This design was run with a modified .lib file in place of the original IHP SG13G2 PDK's. Gate delays, capacitances and power were changed (see the excerpt below), so these are not the results of the original IHP SG13G2. The PDK's .lef, .gds and wire RC files are unchanged.

**src/rtl/out_bank_arb_pkg.sv**
```systemverilog
// Shared definitions for the output-bank arbiter: sizes, FSM state
// encoding and a small one-hot helper.
// Related build option: OUT_BANK_ARB_FIXED_PRIO_EN (see rr_pick / top).
package out_bank_arb_pkg;

    localparam int NREQ  = 4;               // requesters: CPU, DMA, debug, timer
    localparam int WIDTH = 8;               // bank data width
    localparam int SELW  = 2;               // bank output-port select width
    localparam int IDXW  = $clog2(NREQ);    // width of a requester index

    // Write-sequencing states; encoding is fixed so it can be probed on a bus.
    typedef enum logic [1:0] {
        IDLE   = 2'b00,
        SETUP  = 2'b01,
        STROBE = 2'b10,
        HOLD   = 2'b11
    } state_e;

    // Requester index to one-hot grant vector.
    function automatic logic [NREQ-1:0] onehot(input logic [IDXW-1:0] idx);
        logic [NREQ-1:0] v;
        v      = '0;
        v[idx] = 1'b1;
        return v;
    endfunction

endpackage

```
**src/rtl/out_bank_arbiter_rr_pick.sv**
```systemverilog
// Combinational winner selection for the output-bank arbiter.
// Default: round-robin, searching upward from last+1 with wrap-around.
// With OUT_BANK_ARB_FIXED_PRIO_EN defined: fixed priority, req_i[0]
// highest; the history input does not exist in that build.
module rr_pick
    import out_bank_arb_pkg::*;
(
    input  logic [NREQ-1:0] req_i,
`ifndef OUT_BANK_ARB_FIXED_PRIO_EN
    input  logic [IDXW-1:0] last_i,
`endif
    output logic [IDXW-1:0] winner_o,
    output logic            valid_o
);

`ifdef OUT_BANK_ARB_FIXED_PRIO_EN

    // Scan lowest priority first so the highest-priority hit is written last.
    always_comb begin
        // NOTE: every output gets a default before any branch; without it a
        // path that skips the assignment would infer a latch.
        valid_o  = 1'b0;
        winner_o = '0;
        for (int k = NREQ - 1; k >= 0; k--) begin
            if (req_i[k]) begin
                valid_o  = 1'b1;
                winner_o = IDXW'(k);
            end
        end
    end

`else

    // Scan from offset NREQ (the previous winner, lowest priority) down to
    // offset 1 (the neighbour after it), so the nearest hit wins.
    always_comb begin
        logic [IDXW-1:0] idx;
        valid_o  = 1'b0;
        winner_o = '0;
        idx      = '0;
        for (int k = NREQ; k >= 1; k--) begin
            idx = last_i + IDXW'(k);    // wraps naturally since NREQ is 2**IDXW
            if (req_i[idx]) begin
                valid_o  = 1'b1;
                winner_o = idx;
            end
        end
    end

`endif

endmodule

```
**src/rtl/out_bank_arbiter.sv**
```systemverilog
// Output-bank arbiter: shares one 4-port output register bank among four
// requesters. Each transaction runs SETUP -> STROBE -> HOLD so data and
// select are stable one cycle either side of a single registered strobe;
// the bank clocks its registers on bank_we, so the strobe must be clean.
// Build option OUT_BANK_ARB_FIXED_PRIO_EN selects fixed priority instead
// of round-robin and removes the round-robin pointer.
module out_bank_arbiter
    import out_bank_arb_pkg::*;
(
    input  logic                  clk,
    input  logic                  reset,      // asynchronous, active low
    input  logic [NREQ-1:0]       req,
    input  logic [NREQ*SELW-1:0]  req_sel,
    input  logic [NREQ*WIDTH-1:0] req_data,
    output logic [NREQ-1:0]       gnt,
    output logic [WIDTH-1:0]      bank_data,
    output logic [SELW-1:0]       bank_sel,
    output logic                  bank_we,
    output logic                  busy
);

    state_e            state_q, state_d;
    logic [NREQ-1:0]   gnt_q,   gnt_d;
    logic [WIDTH-1:0]  data_q,  data_d;
    logic [SELW-1:0]   sel_q,   sel_d;
    logic              we_q,    we_d;
    logic              busy_q,  busy_d;

    logic [IDXW-1:0]   pick_idx;
    logic              pick_valid;
    logic [WIDTH-1:0]  pick_data;
    logic [SELW-1:0]   pick_sel;

`ifndef OUT_BANK_ARB_FIXED_PRIO_EN
    logic [IDXW-1:0]   last_q, last_d;
`endif

    rr_pick u_pick (
        .req_i    (req),
`ifndef OUT_BANK_ARB_FIXED_PRIO_EN
        .last_i   (last_q),
`endif
        .winner_o (pick_idx),
        .valid_o  (pick_valid)
    );

    // Route the winning requester's select and data slices.
    always_comb begin
        pick_data = '0;
        pick_sel  = '0;
        for (int i = 0; i < NREQ; i++) begin
            if (pick_idx == IDXW'(i)) begin
                pick_data = req_data[i*WIDTH +: WIDTH];
                pick_sel  = req_sel[i*SELW +: SELW];
            end
        end
    end

    // Next-state and next-output logic; requests are sampled only in IDLE and HOLD.
    always_comb begin
        state_d = state_q;
        gnt_d   = '0;
        we_d    = 1'b0;
        data_d  = data_q;
        sel_d   = sel_q;
`ifndef OUT_BANK_ARB_FIXED_PRIO_EN
        last_d  = last_q;
`endif
        unique case (state_q)
            IDLE, HOLD: begin
                if (pick_valid) begin
                    state_d = SETUP;
                    gnt_d   = onehot(pick_idx);
                    data_d  = pick_data;
                    sel_d   = pick_sel;
`ifndef OUT_BANK_ARB_FIXED_PRIO_EN
                    last_d  = pick_idx;
`endif
                end else begin
                    state_d = IDLE;
                end
            end
            SETUP: begin
                state_d = STROBE;
                we_d    = 1'b1;
            end
            STROBE: begin
                state_d = HOLD;
            end
            default: begin
                state_d = IDLE;
            end
        endcase
        busy_d = (state_d != IDLE);
    end

    // State and output registers; reset clears everything, including the strobe.
    always_ff @(posedge clk or negedge reset) begin
        if (!reset) begin
            state_q <= IDLE;
            gnt_q   <= '0;
            data_q  <= '0;
            sel_q   <= '0;
            we_q    <= 1'b0;
            busy_q  <= 1'b0;
`ifndef OUT_BANK_ARB_FIXED_PRIO_EN
            last_q  <= IDXW'(NREQ - 1);     // req[0] wins the first pick
`endif
        end else begin
            // NOTE: non-blocking assignments here so every register samples
            // the pre-edge values; blocking would chain them within one edge.
            state_q <= state_d;
            gnt_q   <= gnt_d;
            data_q  <= data_d;
            sel_q   <= sel_d;
            we_q    <= we_d;
            busy_q  <= busy_d;
`ifndef OUT_BANK_ARB_FIXED_PRIO_EN
            last_q  <= last_d;
`endif
        end
    end

    assign gnt       = gnt_q;
    assign bank_data = data_q;
    assign bank_sel  = sel_q;
    assign bank_we   = we_q;
    assign busy      = busy_q;

    // Grant is one-hot and only ever visible in SETUP; strobe only in STROBE.
    a_gnt_onehot : assert property (@(posedge clk) disable iff (!reset)
        $onehot0(gnt_q));
    a_gnt_in_setup : assert property (@(posedge clk) disable iff (!reset)
        (gnt_q != '0) |-> (state_q == SETUP));
    a_we_in_strobe : assert property (@(posedge clk) disable iff (!reset)
        we_q |-> (state_q == STROBE));

endmodule

```
**config.mk**
```make
export PLATFORM = ihp-sg13g2
export DESIGN_NAME = out_bank_arbiter
export DESIGN_NICKNAME = d
export VERILOG_FILES = /design/src/rtl/out_bank_arb_pkg.sv /design/src/rtl/out_bank_arbiter_rr_pick.sv /design/src/rtl/out_bank_arbiter.sv
export SDC_FILE = /design/constraint.sdc
export NUM_CORES = 1
export LEC_CHECK = 0
export ABC_AREA = 1
export ABC_CLOCK_PERIOD_IN_PS = 800
export BUFFER_PORTS_ARGS = -buffer_cell sg13g2_buf_4
export CORE_MARGIN = 35
export CORE_UTILIZATION = 47
export CTS_BUF_LIST = sg13g2_buf_4
export DETAILED_ROUTE_END_ITERATION = 6
export LIB_FILES = /design/modified/sg13g2_stdcell_typ_1p20V_25C.lib
export PLACE_DENSITY = 0.79
export SYNTH_ARGS = -nofsm -noshare
export SYNTH_HDL_FRONTEND = slang
export SYNTH_SLANG_ARGS = --single-unit
```
**constraint.sdc**
```tcl
create_clock -name clk -period 0.8 [get_ports clk]
set_clock_uncertainty 0.2 [all_clocks]
set_input_delay 0.12 -clock clk [delete_from_list [all_inputs] [get_ports clk]]
set_output_delay 0.12 -clock clk [all_outputs]
set_load 0.005 [all_outputs]
```
**ihp-sg13g2_excerpts/config.mk**
```make
# Some lines of ihp-sg13g2/config.mk
# A value set with ?= is a default, which the design's own settings replace.
export DONT_USE_CELLS += \
sg13g2_lgcp_1 \
sg13g2_sighold \
sg13g2_slgcp_1 \
sg13g2_dfrbp_2
export IO_PLACER_V ?= Metal2
export IO_PLACER_H ?= Metal3
export MIN_ROUTING_LAYER    ?= Metal2
export MAX_ROUTING_LAYER    ?= Metal5
```
**ihp-sg13g2_excerpts/tech.lef**
```lef
# Some lines of ihp-sg13g2/lef/sg13g2_tech.lef
LAYER Metal1
  TYPE ROUTING ;
  DIRECTION HORIZONTAL ;
  PITCH 0.42 ;
  WIDTH 0.16 ;
END Metal1
LAYER Metal2
  TYPE ROUTING ;
  DIRECTION VERTICAL ;
  PITCH 0.48 ;
  WIDTH 0.20 ;
END Metal2
LAYER Metal3
  TYPE ROUTING ;
  DIRECTION HORIZONTAL ;
  PITCH 0.42 ;
  WIDTH 0.20 ;
END Metal3
LAYER Metal4
  TYPE ROUTING ;
  DIRECTION VERTICAL ;
  PITCH 0.48 ;
  WIDTH 0.20 ;
END Metal4
LAYER Metal5
  TYPE ROUTING ;
  DIRECTION HORIZONTAL ;
  PITCH 0.42 ;
  WIDTH 0.20 ;
END Metal5
# Some lines of ihp-sg13g2/lef/sg13g2_stdcell.lef
SITE CoreSite
  CLASS CORE ;
  SIZE 0.48 BY 3.78 ;
END CoreSite
```
**ihp-sg13g2_excerpts/setRC.tcl**
```tcl
# Some lines of ihp-sg13g2/setRC.tcl
# Resistance in kohm and capacitance in pF, per um of wire. Final timing uses extracted values instead.
set_layer_rc -layer Metal2 -resistance 2.53519E-03 -capacitance 1.69121E-04
set_layer_rc -layer Metal3 -resistance 1.54329E-03 -capacitance 1.82832E-04
set_layer_rc -layer Metal4 -resistance 6.31424E-04 -capacitance 1.66454E-04
set_layer_rc -layer Metal5 -resistance 6.84051E-04 -capacitance 8.57431E-05
set_wire_rc -signal -resistance 2.07259E-03 -capacitance 1.73072E-04
set_wire_rc -clock -resistance 2.48603E-03 -capacitance 1.44812E-04
```
**ihp-sg13g2_excerpts/modified/cells.lib**
```liberty
/* modified .lib: these are not the original PDK's values */
/* An excerpt, not the whole library; the values are the modified ones that the flow read. Cells:
   for some kinds of gate, the type with the most total area after synthesis of run 1. Some cells of
   the worst setup path after synthesis of run 1 are included. Some of that path's arcs have their
   delay table, with only the index points near the path's slews and loads. Of an arc's conditions,
   only those that set its delay on the path are kept. The other tables are samples, cut to their
   first index points. Other cells, attributes and tables are omitted. */
/* /design/modified/sg13g2_stdcell_typ_1p20V_25C.lib (modified) */
library (sg13g2_stdcell_typ_1p20V_25C) {
  delay_model : table_lookup;
  capacitive_load_unit (1,pf);
  leakage_power_unit : "1pW";
  time_unit : "1ns";
  voltage_unit : "1V";
  nom_voltage : 1.2;
  power_lut_template (POWER_7x7ds1) {
    variable_1 : input_transition_time;
    variable_2 : total_output_net_capacitance;
  }
  lu_table_template (TIMING_DELAY_7x7ds1) {
    variable_1 : input_net_transition;
    variable_2 : total_output_net_capacitance;
  }
  power_lut_template (passive_POWER_7x1ds1) {
    variable_1 : input_transition_time;
  }
  cell (sg13g2_a21oi_1) {
    area : 9.072;
    cell_leakage_power : 263.297;
    pin (Y) {
      direction : "output";
      function : "!((A1*A2)+B1)";
      timing () {
        related_pin : "A1";
        timing_sense : negative_unate;
        timing_type : combinational;
        cell_rise (TIMING_DELAY_7x7ds1) {
          index_1 ("0.0186, 0.0966, 0.174");
          index_2 ("0.001, 0.0234, 0.039");
          values ( \
            "0.0314298, 0.119731, 0.180053", \
            "0.048674, 0.141479, 0.202085", \
            "0.0581135, 0.159763, 0.22114" \
          );
        }
      }
    }
    pin (A1) {
      direction : "input";
      capacitance : 0.00220016;
    }
    pin (A2) {
      direction : "input";
      capacitance : 0.00222613;
    }
    pin (B1) {
      direction : "input";
      capacitance : 0.00210115;
    }
  }
  cell (sg13g2_buf_4) {
    area : 14.5152;
    cell_leakage_power : 678.082;
    pin (X) {
      direction : "output";
      function : "A";
      timing () {
        related_pin : "A";
        timing_sense : positive_unate;
        timing_type : combinational;
        cell_fall (TIMING_DELAY_7x7ds1) {
          index_1 ("0.0186, 0.0966, 0.174");
          index_2 ("0.001, 0.0936");
          values ( \
            "0.0387157, 0.0785205", \
            "0.061904, 0.102334", \
            "0.0772055, 0.118929" \
          );
        }
      }
    }
    pin (A) {
      direction : "input";
      capacitance : 0.00307278;
    }
  }
  cell (sg13g2_dfrbpq_1) {
    area : 48.9888;
    cell_leakage_power : 1266.08;
    pin (Q) {
      direction : "output";
      function : "IQ";
      timing () {
        related_pin : "CLK";
        timing_sense : non_unate;
        timing_type : rising_edge;
        cell_rise (TIMING_DELAY_7x7ds1) {
          index_1 ("0.0186, 0.0966");
          index_2 ("0.001, 0.0234");
          values ( \
            "0.106292, 0.150658", \
            "0.13184, 0.176597" \
          );
        }
      }
    }
    pin (CLK) {
      direction : "input";
      capacitance : 0.00210496;
      internal_power () {
        rise_power (passive_POWER_7x1ds1) {
          index_1 ("0.0186, 0.0966");
          values ( \
            "0.0161283, 0.0155643" \
          );
        }
      }
    }
    pin (D) {
      direction : "input";
      capacitance : 0.00107891;
    }
    pin (RESET_B) {
      direction : "input";
      capacitance : 0.00386586;
    }
    ff (IQ,IQN) {
      clear : "RESET_B'";
      clocked_on : "CLK";
      next_state : "D";
    }
  }
  cell (sg13g2_inv_1) {
    area : 5.4432;
    cell_leakage_power : 94.5048;
    pin (Y) {
      direction : "output";
      function : "!(A)";
      timing () {
        related_pin : "A";
        timing_sense : negative_unate;
        timing_type : combinational;
        cell_rise (TIMING_DELAY_7x7ds1) {
          index_1 ("0.0186, 0.0966");
          index_2 ("0.001, 0.0234");
          values ( \
            "0.0166574, 0.0687665", \
            "0.0322651, 0.103177" \
          );
        }
      }
      internal_power () {
        related_pin : "A";
        rise_power (POWER_7x7ds1) {
          index_1 ("0.0186, 0.0966, 0.174");
          index_2 ("0.001, 0.0234, 0.039");
          values ( \
            "0.00142727, 0.00183538, 0.00182977", \
            "0.00142684, 0.0016082, 0.00168026", \
            "0.00159932, 0.00155584, 0.00159937" \
          );
        }
      }
    }
    pin (A) {
      direction : "input";
      capacitance : 0.00283878;
    }
  }
  cell (sg13g2_inv_2) {
    area : 7.2576;
    pin (Y) {
      direction : "output";
      function : "!(A)";
      timing () {
        related_pin : "A";
        timing_sense : negative_unate;
        timing_type : combinational;
        cell_rise (TIMING_DELAY_7x7ds1) {
          index_1 ("0.0186, 0.0966, 0.174");
          index_2 ("0.001, 0.0468");
          values ( \
            "0.0144843, 0.0682847", \
            "0.0272674, 0.10264", \
            "0.0334745, 0.129685" \
          );
        }
      }
    }
    pin (A) {
      direction : "input";
      capacitance : 0.00561813;
    }
  }
  cell (sg13g2_nand2_1) {
    area : 7.2576;
    cell_leakage_power : 128.368;
    pin (Y) {
      direction : "output";
      function : "!(A*B)";
      timing () {
        related_pin : "B";
        timing_sense : negative_unate;
        timing_type : combinational;
        cell_fall (TIMING_DELAY_7x7ds1) {
          index_1 ("0.0186, 0.0966");
          index_2 ("0.001, 0.0234");
          values ( \
            "0.0210365, 0.076905", \
            "0.0358166, 0.099036" \
          );
        }
      }
      internal_power () {
        related_pin : "B";
        rise_power (POWER_7x7ds1) {
          index_1 ("0.0186, 0.0966");
          index_2 ("0.001, 0.0234");
          values ( \
            "0.00234014, 0.00251714", \
            "0.00215713, 0.00235383" \
          );
        }
      }
    }
    pin (A) {
      direction : "input";
      capacitance : 0.00196243;
    }
    pin (B) {
      direction : "input";
      capacitance : 0.00202512;
    }
  }
  cell (sg13g2_nor2_1) {
    area : 7.2576;
    cell_leakage_power : 97.0205;
    pin (Y) {
      direction : "output";
      function : "!(A+B)";
      timing () {
        related_pin : "A";
        timing_sense : negative_unate;
        timing_type : combinational;
        cell_rise (TIMING_DELAY_7x7ds1) {
          index_1 ("0.0186, 0.0966, 0.174");
          index_2 ("0.001, 0.0234, 0.039");
          values ( \
            "0.0356557, 0.146979, 0.223292", \
            "0.055769, 0.173434, 0.250003", \
            "0.0666978, 0.196517, 0.274062" \
          );
        }
      }
    }
    pin (A) {
      direction : "input";
      capacitance : 0.00234132;
    }
    pin (B) {
      direction : "input";
      capacitance : 0.00224768;
    }
  }
  cell (sg13g2_o21ai_1) {
    area : 9.072;
    cell_leakage_power : 234.284;
    pin (Y) {
      direction : "output";
      function : "!((A1+A2)*B1)";
      timing () {
        related_pin : "A1";
        timing_sense : negative_unate;
        timing_type : combinational;
        cell_rise (TIMING_DELAY_7x7ds1) {
          index_1 ("0.0186, 0.0966");
          index_2 ("0.001, 0.0234, 0.039");
          values ( \
            "0.0394365, 0.13194, 0.195281", \
            "0.0562555, 0.151059, 0.214566" \
          );
        }
      }
    }
    pin (A1) {
      direction : "input";
      capacitance : 0.00320297;
    }
    pin (A2) {
      direction : "input";
      capacitance : 0.00317357;
    }
    pin (B1) {
      direction : "input";
      capacitance : 0.00304915;
    }
  }
  cell (sg13g2_xnor2_1) {
    area : 14.5152;
    cell_leakage_power : 366.162;
    pin (Y) {
      direction : "output";
      function : "!(A^B)";
      timing () {
        related_pin : "A";
        timing_sense : positive_unate;
        timing_type : combinational;
        when : "B";
        cell_rise (TIMING_DELAY_7x7ds1) {
          index_1 ("0.0186, 0.0966");
          index_2 ("0.001, 0.0234");
          values ( \
            "0.0466719, 0.0901779", \
            "0.0665024, 0.110639" \
          );
        }
      }
    }
    pin (A) {
      direction : "input";
      capacitance : 0.00382282;
    }
    pin (B) {
      direction : "input";
      capacitance : 0.00346005;
    }
  }
}
```
(results with the modified .lib)
# Word level (Yosys, flattened, before mapping)

Cells that the tools add are included.
W data, S select, Z words.

Flip-flop bits (word level): 20
Input bits: 46
Logic and storage cells: 59

$add $sub $neg: 3
Magnitude comparators: 6
Eq/ne operators: 6
Mux-type cells: 31
Reduce and logical (&&, ||, !) cells: 6

Operators by type and width:

| cell                  | count |
|---|---|
| $mux W8               | 4 |
| $mux W2               | 8 |
| $lt A2 B3 Y1 const B  | 5 |
| $mux W1               | 11 |
| $bmux W1 S2           | 4 |
| $eq A2 B2 Y1 const B  | 4 |
| $mux W4               | 2 |
| $pmux W2 S3           | 1 |
| $add A2 B2 Y2 const B | 2 |
| $eq A2 B1 Y1 const B  | 2 |
| $logic_not A2 Y1      | 2 |
| $add A2 B1 Y2 const B | 1 |
| $demux W1 S2          | 1 |
| $ge A2 B1 Y1 const B  | 1 |
| $reduce_and A2 Y1     | 1 |
| $reduce_bool A2 Y1    | 1 |
| $reduce_or A2 Y1      | 1 |
| $logic_and A1 B1 Y1   | 1 |

# Logic depth before layout (Yosys ltp)

Gate-level depths: netlist of run 1.

Depth in word-level cells: 12
Gate-level depth with buffers: 16
Mapped depth without buffers: 15

# By module

From an unflattened synthesis of run 1, not the netlist that was laid out.

Cells, all modules: 192
Area total of the unflattened synthesis: 2511.1 um^2

By module, submodules not included:

| module           | times used | cells each | area an instance (um^2) | seq. area each (um^2) |
|---|---|---|---|---|
| out_bank_arbiter | 1          | 155        | 2155.5                  | 979.8 |
| rr_pick          | 1          | 37         | 355.6                   | 0.0 |

# Worst setup path after synthesis of run 1

Ideal clock, no wire load.

Path kind: reg2reg
Start: register last_q[0]
End: register data_q[6], in the netlist bank_data[6]
Data arrival time: 0.570 ns
Path slack: -0.048 ns
Stages on the path, launching flop included: 17
Path buffers: 2
Path through: dfrbpq_1 > buf_8 > xnor2_1 > inv_1 > nand2_1 > nand2_1 > inv_2 > nand2_1 > nand2_1 > nand2_2 > buf_4 > nand3_1 > nand2_1 > inv_1 > nand2_1 > nand2_1 > nand2_2

Cells in the longest elaborated chain, start to end: 11

Ends and longest elaborated chain:

| item                                                            | line                                                           | source |
|---|---|---|
| start: declaration                                              | out_bank_arbiter.sv:35                                         | `logic [IDXW-1:0] last_q, last_d;` |
| start signal: assignment                                        | out_bank_arbiter.sv:107                                        | `last_q <= IDXW'(NREQ - 1);` |
| start signal: assignment                                        | out_bank_arbiter.sv:119                                        | `last_q <= last_d;` |
| $add A2 B2 Y2 / $bmux W1 S2 (equally long branches)             | out_bank_arbiter_rr_pick.sv:42, out_bank_arbiter_rr_pick.sv:43 |  |
| $bmux W1 S2 / $mux W1 (equally long branches)                   | out_bank_arbiter_rr_pick.sv:43                                 | `if (req_i[idx]) begin` |
| $mux W1 (implied by the code) / $mux W2 (equally long branches) | out_bank_arbiter_rr_pick.sv:43                                 |  |
| $mux W2 (3 in series)                                           | out_bank_arbiter_rr_pick.sv:43                                 |  |
| $logic_not A2 Y1                                                | out_bank_arbiter.sv:52                                         | `if (pick_idx == IDXW'(i)) begin` |
| $mux W8 (4 in series)                                           | out_bank_arbiter.sv:52                                         |  |
| end signal: assignment                                          | out_bank_arbiter.sv:114                                        | `data_q <= data_d;` |
| end: declaration                                                | out_bank_arbiter.sv:24                                         | `logic [WIDTH-1:0] data_q, data_d;` |

Several ways; a longest one is shown, not always the timed one. The select of a mux whose other input is x is not followed.
A chain may end at the register's enable or synchronous reset.

# Worst setup path in the final report of run 1

Ends and elaborated chain as after synthesis.

# Cells and area after synthesis of run 1, for the excerpt's cell types

Instances and area:

| cell            | count | area (um^2) |
|---|---|---|
| dfrbpq_1        | 20    | 979.8 |
| nand2_1         | 89    | 645.9 |
| inv_1           | 35    | 190.5 |
| buf_4           | 4     | 58.1 |
| xnor2_1         | 2     | 29.0 |
| o21ai_1         | 3     | 27.2 |
| nor2_1          | 3     | 21.8 |
| a21oi_1         | 2     | 18.1 |
| inv_2           | 2     | 14.5 |
| other types (8) | 62    | 587.9 |
| total           | 222   | 2572.8 |

# Worst setup path after synthesis of run 1, arc by arc

Ideal clock, no wire load.

Path kind: reg2reg
Launch clock arrival: 0.0000 ns

Arc by arc:

| cell     | pins     | transitions  | input transition (ns) | fanout | output load (pF) | cell delay (ns) |
|---|---|---|---|---|---|---|
| dfrbpq_1 | CLK to Q | rise to rise | 0.0000                | 2      | 0.0130           | 0.1238 |
| buf_8    | A to X   | rise to rise | 0.0428                | 10     | 0.0226           | 0.0472 |
| xnor2_1  | A to Y   | rise to rise | 0.0160                | 2      | 0.0050           | 0.0538 |
| inv_1    | A to Y   | rise to fall | 0.0476                | 1      | 0.0019           | 0.0242 |
| nand2_1  | A to Y   | fall to rise | 0.0150                | 2      | 0.0049           | 0.0196 |
| nand2_1  | A to Y   | rise to fall | 0.0192                | 1      | 0.0055           | 0.0296 |
| inv_2    | A to Y   | fall to rise | 0.0261                | 3      | 0.0063           | 0.0222 |
| nand2_1  | B to Y   | rise to fall | 0.0177                | 2      | 0.0039           | 0.0280 |
| nand2_1  | A to Y   | fall to rise | 0.0215                | 1      | 0.0039           | 0.0191 |
| nand2_2  | A to Y   | rise to fall | 0.0170                | 6      | 0.0136           | 0.0330 |
| buf_4    | A to X   | fall to fall | 0.0310                | 10     | 0.0193           | 0.0503 |
| nand3_1  | A to Y   | fall to rise | 0.0187                | 1      | 0.0021           | 0.0173 |
| nand2_1  | B to Y   | rise to fall | 0.0199                | 1      | 0.0028           | 0.0258 |
| inv_1    | A to Y   | fall to rise | 0.0173                | 1      | 0.0021           | 0.0190 |
| nand2_1  | B to Y   | rise to fall | 0.0135                | 1      | 0.0019           | 0.0224 |
| nand2_1  | A to Y   | fall to rise | 0.0138                | 1      | 0.0039           | 0.0177 |
| nand2_2  | A to Y   | rise to fall | 0.0206                | 1      | 0.0011           | 0.0171 |

Data arrival time: 0.5699 ns
Required time: 0.5223 ns
Path slack: -0.0476 ns

(results with the modified .lib)
==> out/results.tsv, run 1 <==
stage	metric	value	unit
outcome	status	complete, but fails checks	
outcome	violations	setup timing	
place	portBuffers	61	
cells_and_area	nNetsFinal	425	
clock_tree	clock_latency	0.11	ns
place	placement.setup.worst_slack	-0.106	ns
die	fp.dieArea	0.0207	mm2
logic_synthesis	syn-cell-area	0.00257	mm2
sta	period_share	139	%
sta	fin_worst_hold_slack	0.0266	ns
setup_path	critical_path.cell_chain	buf_1 -> buf_8 -> nand2_1 -> nand2_2 -> nand2_2 -> buf_1 -> inv_1 -> a21oi_2 -> inv_2 -> buf_2 -> nand3_1 -> nand2_1 -> inv_1 -> nand2_1 -> nand2_1 -> nand2_2	
route	drt_pass1_iterations	4	
setup_path	cp_slowest_cell	dfrbpq_2	
setup_path	critPathMaxStageDelay	0.15	ns
route	num_vias	2381	
clock_tree	tritoncts	done	
setup_path	critical_path.reg2reg.endpoint	bank_data[6]	
die	dieWidth	144	um
route	initialDrtViolationCount	229	
setup_path	worstReg2RegStart	last_q[0]	
setup_path	cpMostUsedCell	nand2_1	
logic_synthesis	commonest_register_cell_after_synthesis	dfrbpq_1	
setup_path	setup.reg_to_reg.worst_slack	-0.31	ns
logic_synthesis	avgSynthCellArea	11.6	um2
sta	rsz0062_at_grt	true	
logic_synthesis	syn-instance-count	222	
grt	overflow	0	
setup_path	timing.critical_path.to_type	flip-flop	
logic_synthesis	synth_top_cell_by_area	dfrbpq_1	
grt	grt_antenna_before_repair	0	
setup_path	critical_path.startpoint	last_q[0]	
logic_synthesis	yosys_warning_total	1	
sta	slew_viol_final	0	
logic_synthesis	ys_top_cells_by_count	nand2_1 (89), nand3_1 (46), inv_1 (35), dfrbpq_1 (20), nand2_2 (6)	
clock_tree	cts_htree_levels	2	
die	floorplan.initialDensity	51.2	%
setup_path	setup.worst_path.class	flip-flop to flip-flop	
setup_path	worstPathRequired	0.63	ns
setup_path	critPathTopFamily	buffers and inverters	
route	drcViolationCount	0	
grt	first_global_vias	2091	
logic_synthesis	yosysSeqAreaShare	38.1	%
cells_and_area	drive_gt1_share	40.5	%
logic_synthesis	ys_top_cells_by_area	dfrbpq_1 (38%), nand2_1 (25%), nand3_1 (16%)	
route	drt-vias-per-instance	6.27	
hold_path	timing.hold.worst.class	flip-flop to flip-flop	
die	boundaryPins	62	
grt	maximum_number_of_pins_on_one_net_before_global_route_repair	9	
die	std_cell_rows	18	
cells_and_area	antenna_cells_inserted	0	
sta	timing_hold_violations_final	0	
logic_synthesis	synthDominantCellAreaShare	38.1	%
clock_tree	clockBufferDepth	2	
sta	worstMarginPinSlew	0.105	ns
setup_path	crit_arrival	0.94	ns
cells_and_area	layout.core_utilization	97.2	%
setup_path	worst-path-stages	16	
sta	drv_fanout	0	
sta	setup_viol	18	
clock_tree	tritoncts.num_buffers	5	
place	placer_s_final_routability_congestion_estimate	0.523	
sta	maxClockFrequency	0.901	GHz
grt	gr-usage-all-layers	6.98	%
die	die_h	144	um
logic_synthesis	syn_nets	268	
cells_and_area	areaGrowthSynthToFinish	90.1	%
sta	finalWorstSetupSlack	-0.310	ns
die	design.core.area	0.00503	mm2
setup_path	timing.critical_path.fanout_max	7	
logic_synthesis	synth.most_common_cell	nand2_1	
grt	grt_pass1_wl	15500	um
route	post_drt_wl_per_cell	34.5	um
sta	max_slew_margin	95.8	%
cells_and_area	nFillCells	52	
flow_run	maxCapViolations	0	
sta	setup-tns-final	-4.12	ns
logic_synthesis	yosys_register_bits	20	
setup_path	worstPathBufferInverterCount	7	
clock_tree	clock-root-buffer	buf_4	
setup_path	reg2reg_depth	16	
setup_path	setup.worst_path.start_class	flip-flop	
logic_synthesis	netlist-cell-type-count	17	
route	antenna_left	0	
clock_tree	cts_num_sinks	20	
sta	post-route-min-period	1.11	ns
die	tapcell.inserted	0	
setup_path	crit_path_end	bank_data[6]	
route	drt_wl_total	13100	um
clock_tree	clk_pin_slew_worst_setup_hold_paths	0.03	ns
place	dp_hpwl	6250	um
## stage by stage
step           instances  area [um2]
2_1_floorplan        222        2610
3_3_place_gp         313        3670
3_5_place_dp         313        3670
4_1_cts              371        4670
5_1_grt              380        4890
6_report             380        4890
## placed cells by master (no fill, tap or decap), types with 5 or more instances in the layout
master | synthesis | final
inv_1 | 35 | 26
nand2_1 | 89 | 46
dfrbpq_1 | 20 | 19
dlygate4sd3_1 | 0 | 47
buf_1 | 4 | 34
buf_4 | 4 | 69
nand2_2 | 6 | 49
buf_2 | 2 | 11
nand3_1 | 46 | 46
inv_2 | 2 | 13
buf_8 | 1 | 5
## how the worst min path moves through the flow
stage / start / endpoint / slack (ns) / cells after the start
global route: req_data[2] / bank_data[2] / 0.04 / 7
floorplan: state_q[1] / bank_we / -0.04 / 1
global placement: bank_data[1] / bank_data[1] / -0.03 / 2
CTS: req_data[18] / bank_data[2] / 0.0001 / 7
finish: state_q[1] / state_q[0] / 0.03 / 2
detailed placement: bank_sel[1] / bank_sel[1] / -0.02 / 2
## flip-flops by register name (all words and copies together), names as in the netlist
| name | cells |
|---|---|
| busy | 1 |
| bank_data | 8 |
| bank_sel | 2 |
| last_q | 2 |
| bank_we | 1 |
| gnt | 4 |
| state_q | 2 |
## tightest hold or removal path, cell delays in order (launching register included)
cell      delay [ns]
dfrbpq_1        0.13
inv_1           0.03
o21ai_1         0.04
## area by class of cell
| type | instances | area, um2 | share of cell area [%] |
|---|---|---|---|
| clock buffers | 5 | 72.6 | 1.48 |
| clock inverters | 3 | 16.3 | 0.334 |
| flip-flops and latches | 20 | 982 | 20.1 |
| inverters | 37 | 230 | 4.71 |
| repair buffers | 161 | 2160 | 44.2 |
| multi-input cells | 154 | 1430 | 29.2 |
## metal layers
layer,vias up,wire [um],track usage [%]
Metal5,-,0,0
Metal4,0,2130,1.17
Metal3,235,4860,9.03
Metal2,1139,6100,18.9
Metal1,1007,-,-
## logic make-up (layout without fill, tap and decap cells)
kind of cell    count (synthesis)  after routing  share of synthesized area (%)
simple gates                  146            146                           45.5
compound gates                  6              6                           2.33
xor+xnor                        2              2                           1.13
flops                          20             20                           38.1
buf+inv                        48            206                           13.0
## repair_timing
action	in CTS	in global routing
pin swaps	11	11
setup endpoints to repair	17	18
hold endpoints to repair	15	0
resized for setup	25	43
setup buffers	3	9
hold buffers	47	0
Power of run 1 is left out: the tool's default activity adds up to more than one toggle a clock period on the data nets, which glitch-free logic cannot reach.
==> run 2, diff against run 1 <==
Settings changed: CORE_UTILIZATION 47 to 46, PLACE_DENSITY 0.79 to 0.78, SYNTH_HIERARCHICAL from default to 1.
(results with the modified .lib)
==> run 2 against run 1 <==
Core utilization fell by 8.0 points. Non-clock buffer count fell by 17. Maximum frequency rose by 12%. First-iteration DRC count fell by 63%. Die area fell by 0.14%. The flow still finishes with violations (setup timing). Highest routed layer unchanged. Synthesized area fell by 2.4%. Register-to-register slack improved by 0.12 ns. Setup slack improved by 0.12 ns.
==> out/results.tsv, run 2 <==
stage	metric	value	unit	change
outcome	status	complete, but fails checks		
outcome	violations	setup timing		
cells_and_area	layout.core_utilization	89.2	%	-8.0 points
grt	globalRoute.busiestLayer	Metal2		
logic_synthesis	syn_nets	238		-11%
setup_path	critical_path.cell_chain	inv_4 -> buf_2 -> nand2_2 -> nand2_2 -> nand2_2 -> nand2_2 -> inv_2 -> nand2_2 -> nand3_1 -> nand2_2 -> inv_8 -> buf_2 -> nand3_1 -> nand2_2 -> o21ai_1 -> nand2_2		
route	num_vias	1802		-24%
setup_path	timing.critical_path.to_type	flip-flop		
clock_tree	tritoncts.num_buffers	5		unchanged
setup_path	critPathTopFamily	simple AND/OR/NAND/NOR gates		
grt	gr-usage-all-layers	5.71	%	-1.3 points
die	design.core.area	0.00500	mm2	-0.65%
die	boundaryPins	62		unchanged
place	dp_hpwl	6100	um	-2.4%
clock_tree	tritoncts	done		
die	tapcell.inserted	0		unchanged
logic_synthesis	synth_top_cell_by_area	dfrbpq_1		
cells_and_area	layout_commonest_cell	buf_4		
sta	rsz0062_at_grt	true		
grt	overflow	0		unchanged
place	portBuffers	61		unchanged
route	drcViolationCount	0		unchanged
die	die_h	144	um	about the same
route	initialDrtViolationCount	84		-63%
die	floorplan.initialDensity	50.3	%	-0.90 points
grt	metal3_usage	9.01	%	-0.017 points
die	fp.dieArea	0.0207	mm2	-0.14%
route	antenna_left	0		unchanged
route	post_drt_wl_per_cell	26.9	um	-22%
logic_synthesis	yosysSeqAreaShare	39.0	%	+0.94 points
sta	drv_fanout	0		unchanged
logic_synthesis	syn-instance-count	192		-14%
sta	finalWorstSetupSlack	-0.188	ns	+0.122 ns
grt	grt_pass1_wl	13000	um	-16%
grt	gr-usage-metal2	14.3	%	-4.6 points
die	std_cell_rows	18		unchanged
setup_path	worstPathBufferInverterCount	5		-2
sta	maxClockFrequency	1.01	GHz	+12%
cells_and_area	nFillCells	142		+170%
cells_and_area	layout_common_cells	buf_4 (67), nand3_1 (47), nand2_2 (36)		
flow_run	maxCapViolations	0		unchanged
sta	post-route-min-period	0.988	ns	-0.122 ns
sta	period_share	123	%	-15 points
setup_path	crit_arrival	0.82	ns	-0.12 ns
grt	first_global_vias	1796		-14%
logic_synthesis	commonest_register_cell_after_synthesis	dfrbpq_1		
route	drt_pass1_iterations	4		unchanged
logic_synthesis	avgSynthCellArea	13.1	um2	+13%
cells_and_area	antenna_cells_inserted	0		unchanged
grt	maximum_number_of_pins_on_one_net_before_global_route_repair	9		unchanged
route	drt_wl_total	8940	um	-32%
logic_synthesis	synthDominantCellAreaShare	39.0	%	+0.94 points
setup_path	worstPathRequired	0.63	ns	about the same
cells_and_area	regArea	982	um2	unchanged
setup_path	setup.worst_path.class	flip-flop to flip-flop		
sta	slew_viol_final	0		unchanged
route	drt-vias-per-instance	5.43		-13%
logic_synthesis	yosys_warning_total	4		+3
logic_synthesis	syn-cell-area	0.00251	mm2	-2.4%
setup_path	setup.worst_path.start_class	flip-flop		
sta	max_slew_margin	96.1	%	+0.31 points
sta	timing_hold_violations_final	0		unchanged
sta	fin_worst_hold_slack	0.00103	ns	-0.0255 ns
die	dieWidth	144	um	about the same
setup_path	timing.critical_path.fanout_max	8		+1
logic_synthesis	ys_top_cells_by_count	nand3_1 (47), nand2_1 (41), nand2_2 (28), dfrbpq_1 (20), inv_1 (17)		
logic_synthesis	synth.most_common_cell	nand3_1		
place	placer_s_final_routability_congestion_estimate	0.547		+4.5%
cells_and_area	finalNonFillerCells	332		-13%
cells_and_area	drive_gt1_share	41.6	%	+1.0 points
logic_synthesis	ys_top_cells_by_area	dfrbpq_1 (39%), nand3_1 (17%), nand2_2 (12%)		
clock_tree	clock_latency	0.11	ns	about the same
clock_tree	cts_htree_levels	2		unchanged
cells_and_area	nNetsFinal	377		-11%
setup_path	cpMostUsedCell	nand2_2		
cells_and_area	areaGrowthSynthToFinish	77.5	%	
sta	setup_viol	18		unchanged
grt	grt_antenna_before_repair	0		unchanged
setup_path	critPathMaxStageDelay	0.13	ns	-0.02 ns
place	place_inst	278		-11%
cells_and_area	multiInputGateArea	0.00128	mm2	-10%
hold_path	timing.hold.worst.class	primary input to flip-flop		
clock_tree	clock-root-buffer	buf_4		
clock_tree	clockBufferDepth	2		unchanged
grt	global_route.usage.metal4	0.110	%	-1.1 points
clock_tree	clk_pin_slew_worst_setup_hold_paths	0.02	ns	about the same
logic_synthesis	netlist-cell-type-count	19		+2
sta	worstMarginPinSlew	0.0974	ns	-0.00786 ns
logic_synthesis	yosys_register_bits	20		unchanged
setup_path	cp_slowest_cell	dfrbpq_2		
clock_tree	cts_num_sinks	20		unchanged
cells_and_area	number_of_flip_flops_under_the_largest_register_name	8		unchanged
==> run 2: cell count changes after synthesis, sizes merged <==
cell / delta
nand3: +1
o21ai: +8
a21oi: -3
inv: -15
nand2: -26
nor2: -2
xor2: +1
nand2b: +5
buf: +1
==> run 2: through the flow <==
stage,TNS (ns),cell area (um2),setup slack [ns]
finish,-2.67,4460,-0.188
global route,-3.79,4460,-0.240
CTS,-1.73,4370,-0.137
detailed placement,-1.60,3560,-0.142
global placement,-1.55,3560,-0.146
floorplan,-0.399,2630,-0.0423
==> run 2: area by class of cell <==
| type | instances | share of cell area (%) |
|---|---|---|
| clock inverters | 3 | 0.366 |
| clock buffers | 5 | 1.63 |
| flip-flops and latches | 20 | 22.0 |
| multi-input cells | 138 | 28.8 |
| repair buffers | 144 | 43.5 |
| inverters | 22 | 3.66 |
==> run 2: worst paths after layout <==
check / cells past startpoint / slack, ns / endpoint / start
min in group asynchronous: 2 / 0.17 / gnt[1] / reset
min: 5 / 0.001 / bank_data[6] / req_data[30]
max reg2reg: 16 / -0.19 / bank_data[6] / last_q[0]
max in group asynchronous: 3 / 0.11 / state_q[1] / reset
max: 16 / -0.19 / bank_data[6] / last_q[0]
min reg2reg: 3 / 0.03 / last_q[0] / last_q[0]
==> run 2: cell families (layout without fill, tap and decap cells) <==
logic type,Yosys count,count (layout),share of synthesized area (%)
compound gates,11,11,3.97
simple gates,124,124,44.1
xor+xnor,3,3,1.73
flops,20,20,39.0
buf+inv,34,174,11.2
==> run 2: repair_timing <==
| action | in CTS | in global routing |
|---|---|---|
| hold endpoints to repair | 15 | 0 |
| pin swaps | 9 | 20 |
| setup endpoints to repair | 17 | 18 |
| setup buffers | 9 | 8 |
| gates resized for setup | 23 | 12 |
| hold buffers | 32 | 0 |
==> run 2: per-layer routing <==
layer,routed length (um),up-vias
Metal1,-,901
Metal2,4620,835
Metal3,3990,66
Metal4,338,0
Metal5,0,-
==> run 2: worst reg2reg max path: stages, from the launching register on <==
cell and delay (ns):
dfrbpq_2 0.13, inv_4 0.03, buf_2 0.05, nand2_2 0.02
nand2_2 0.03, nand2_2 0.02, nand2_2 0.03, inv_2 0.02
nand2_2 0.03, nand3_1 0.02, nand2_2 0.08, inv_8 0.04
buf_2 0.06, nand3_1 0.06, nand2_2 0.03, o21ai_1 0.04
nand2_2 0.01
Power of run 2 is left out for the same reason.
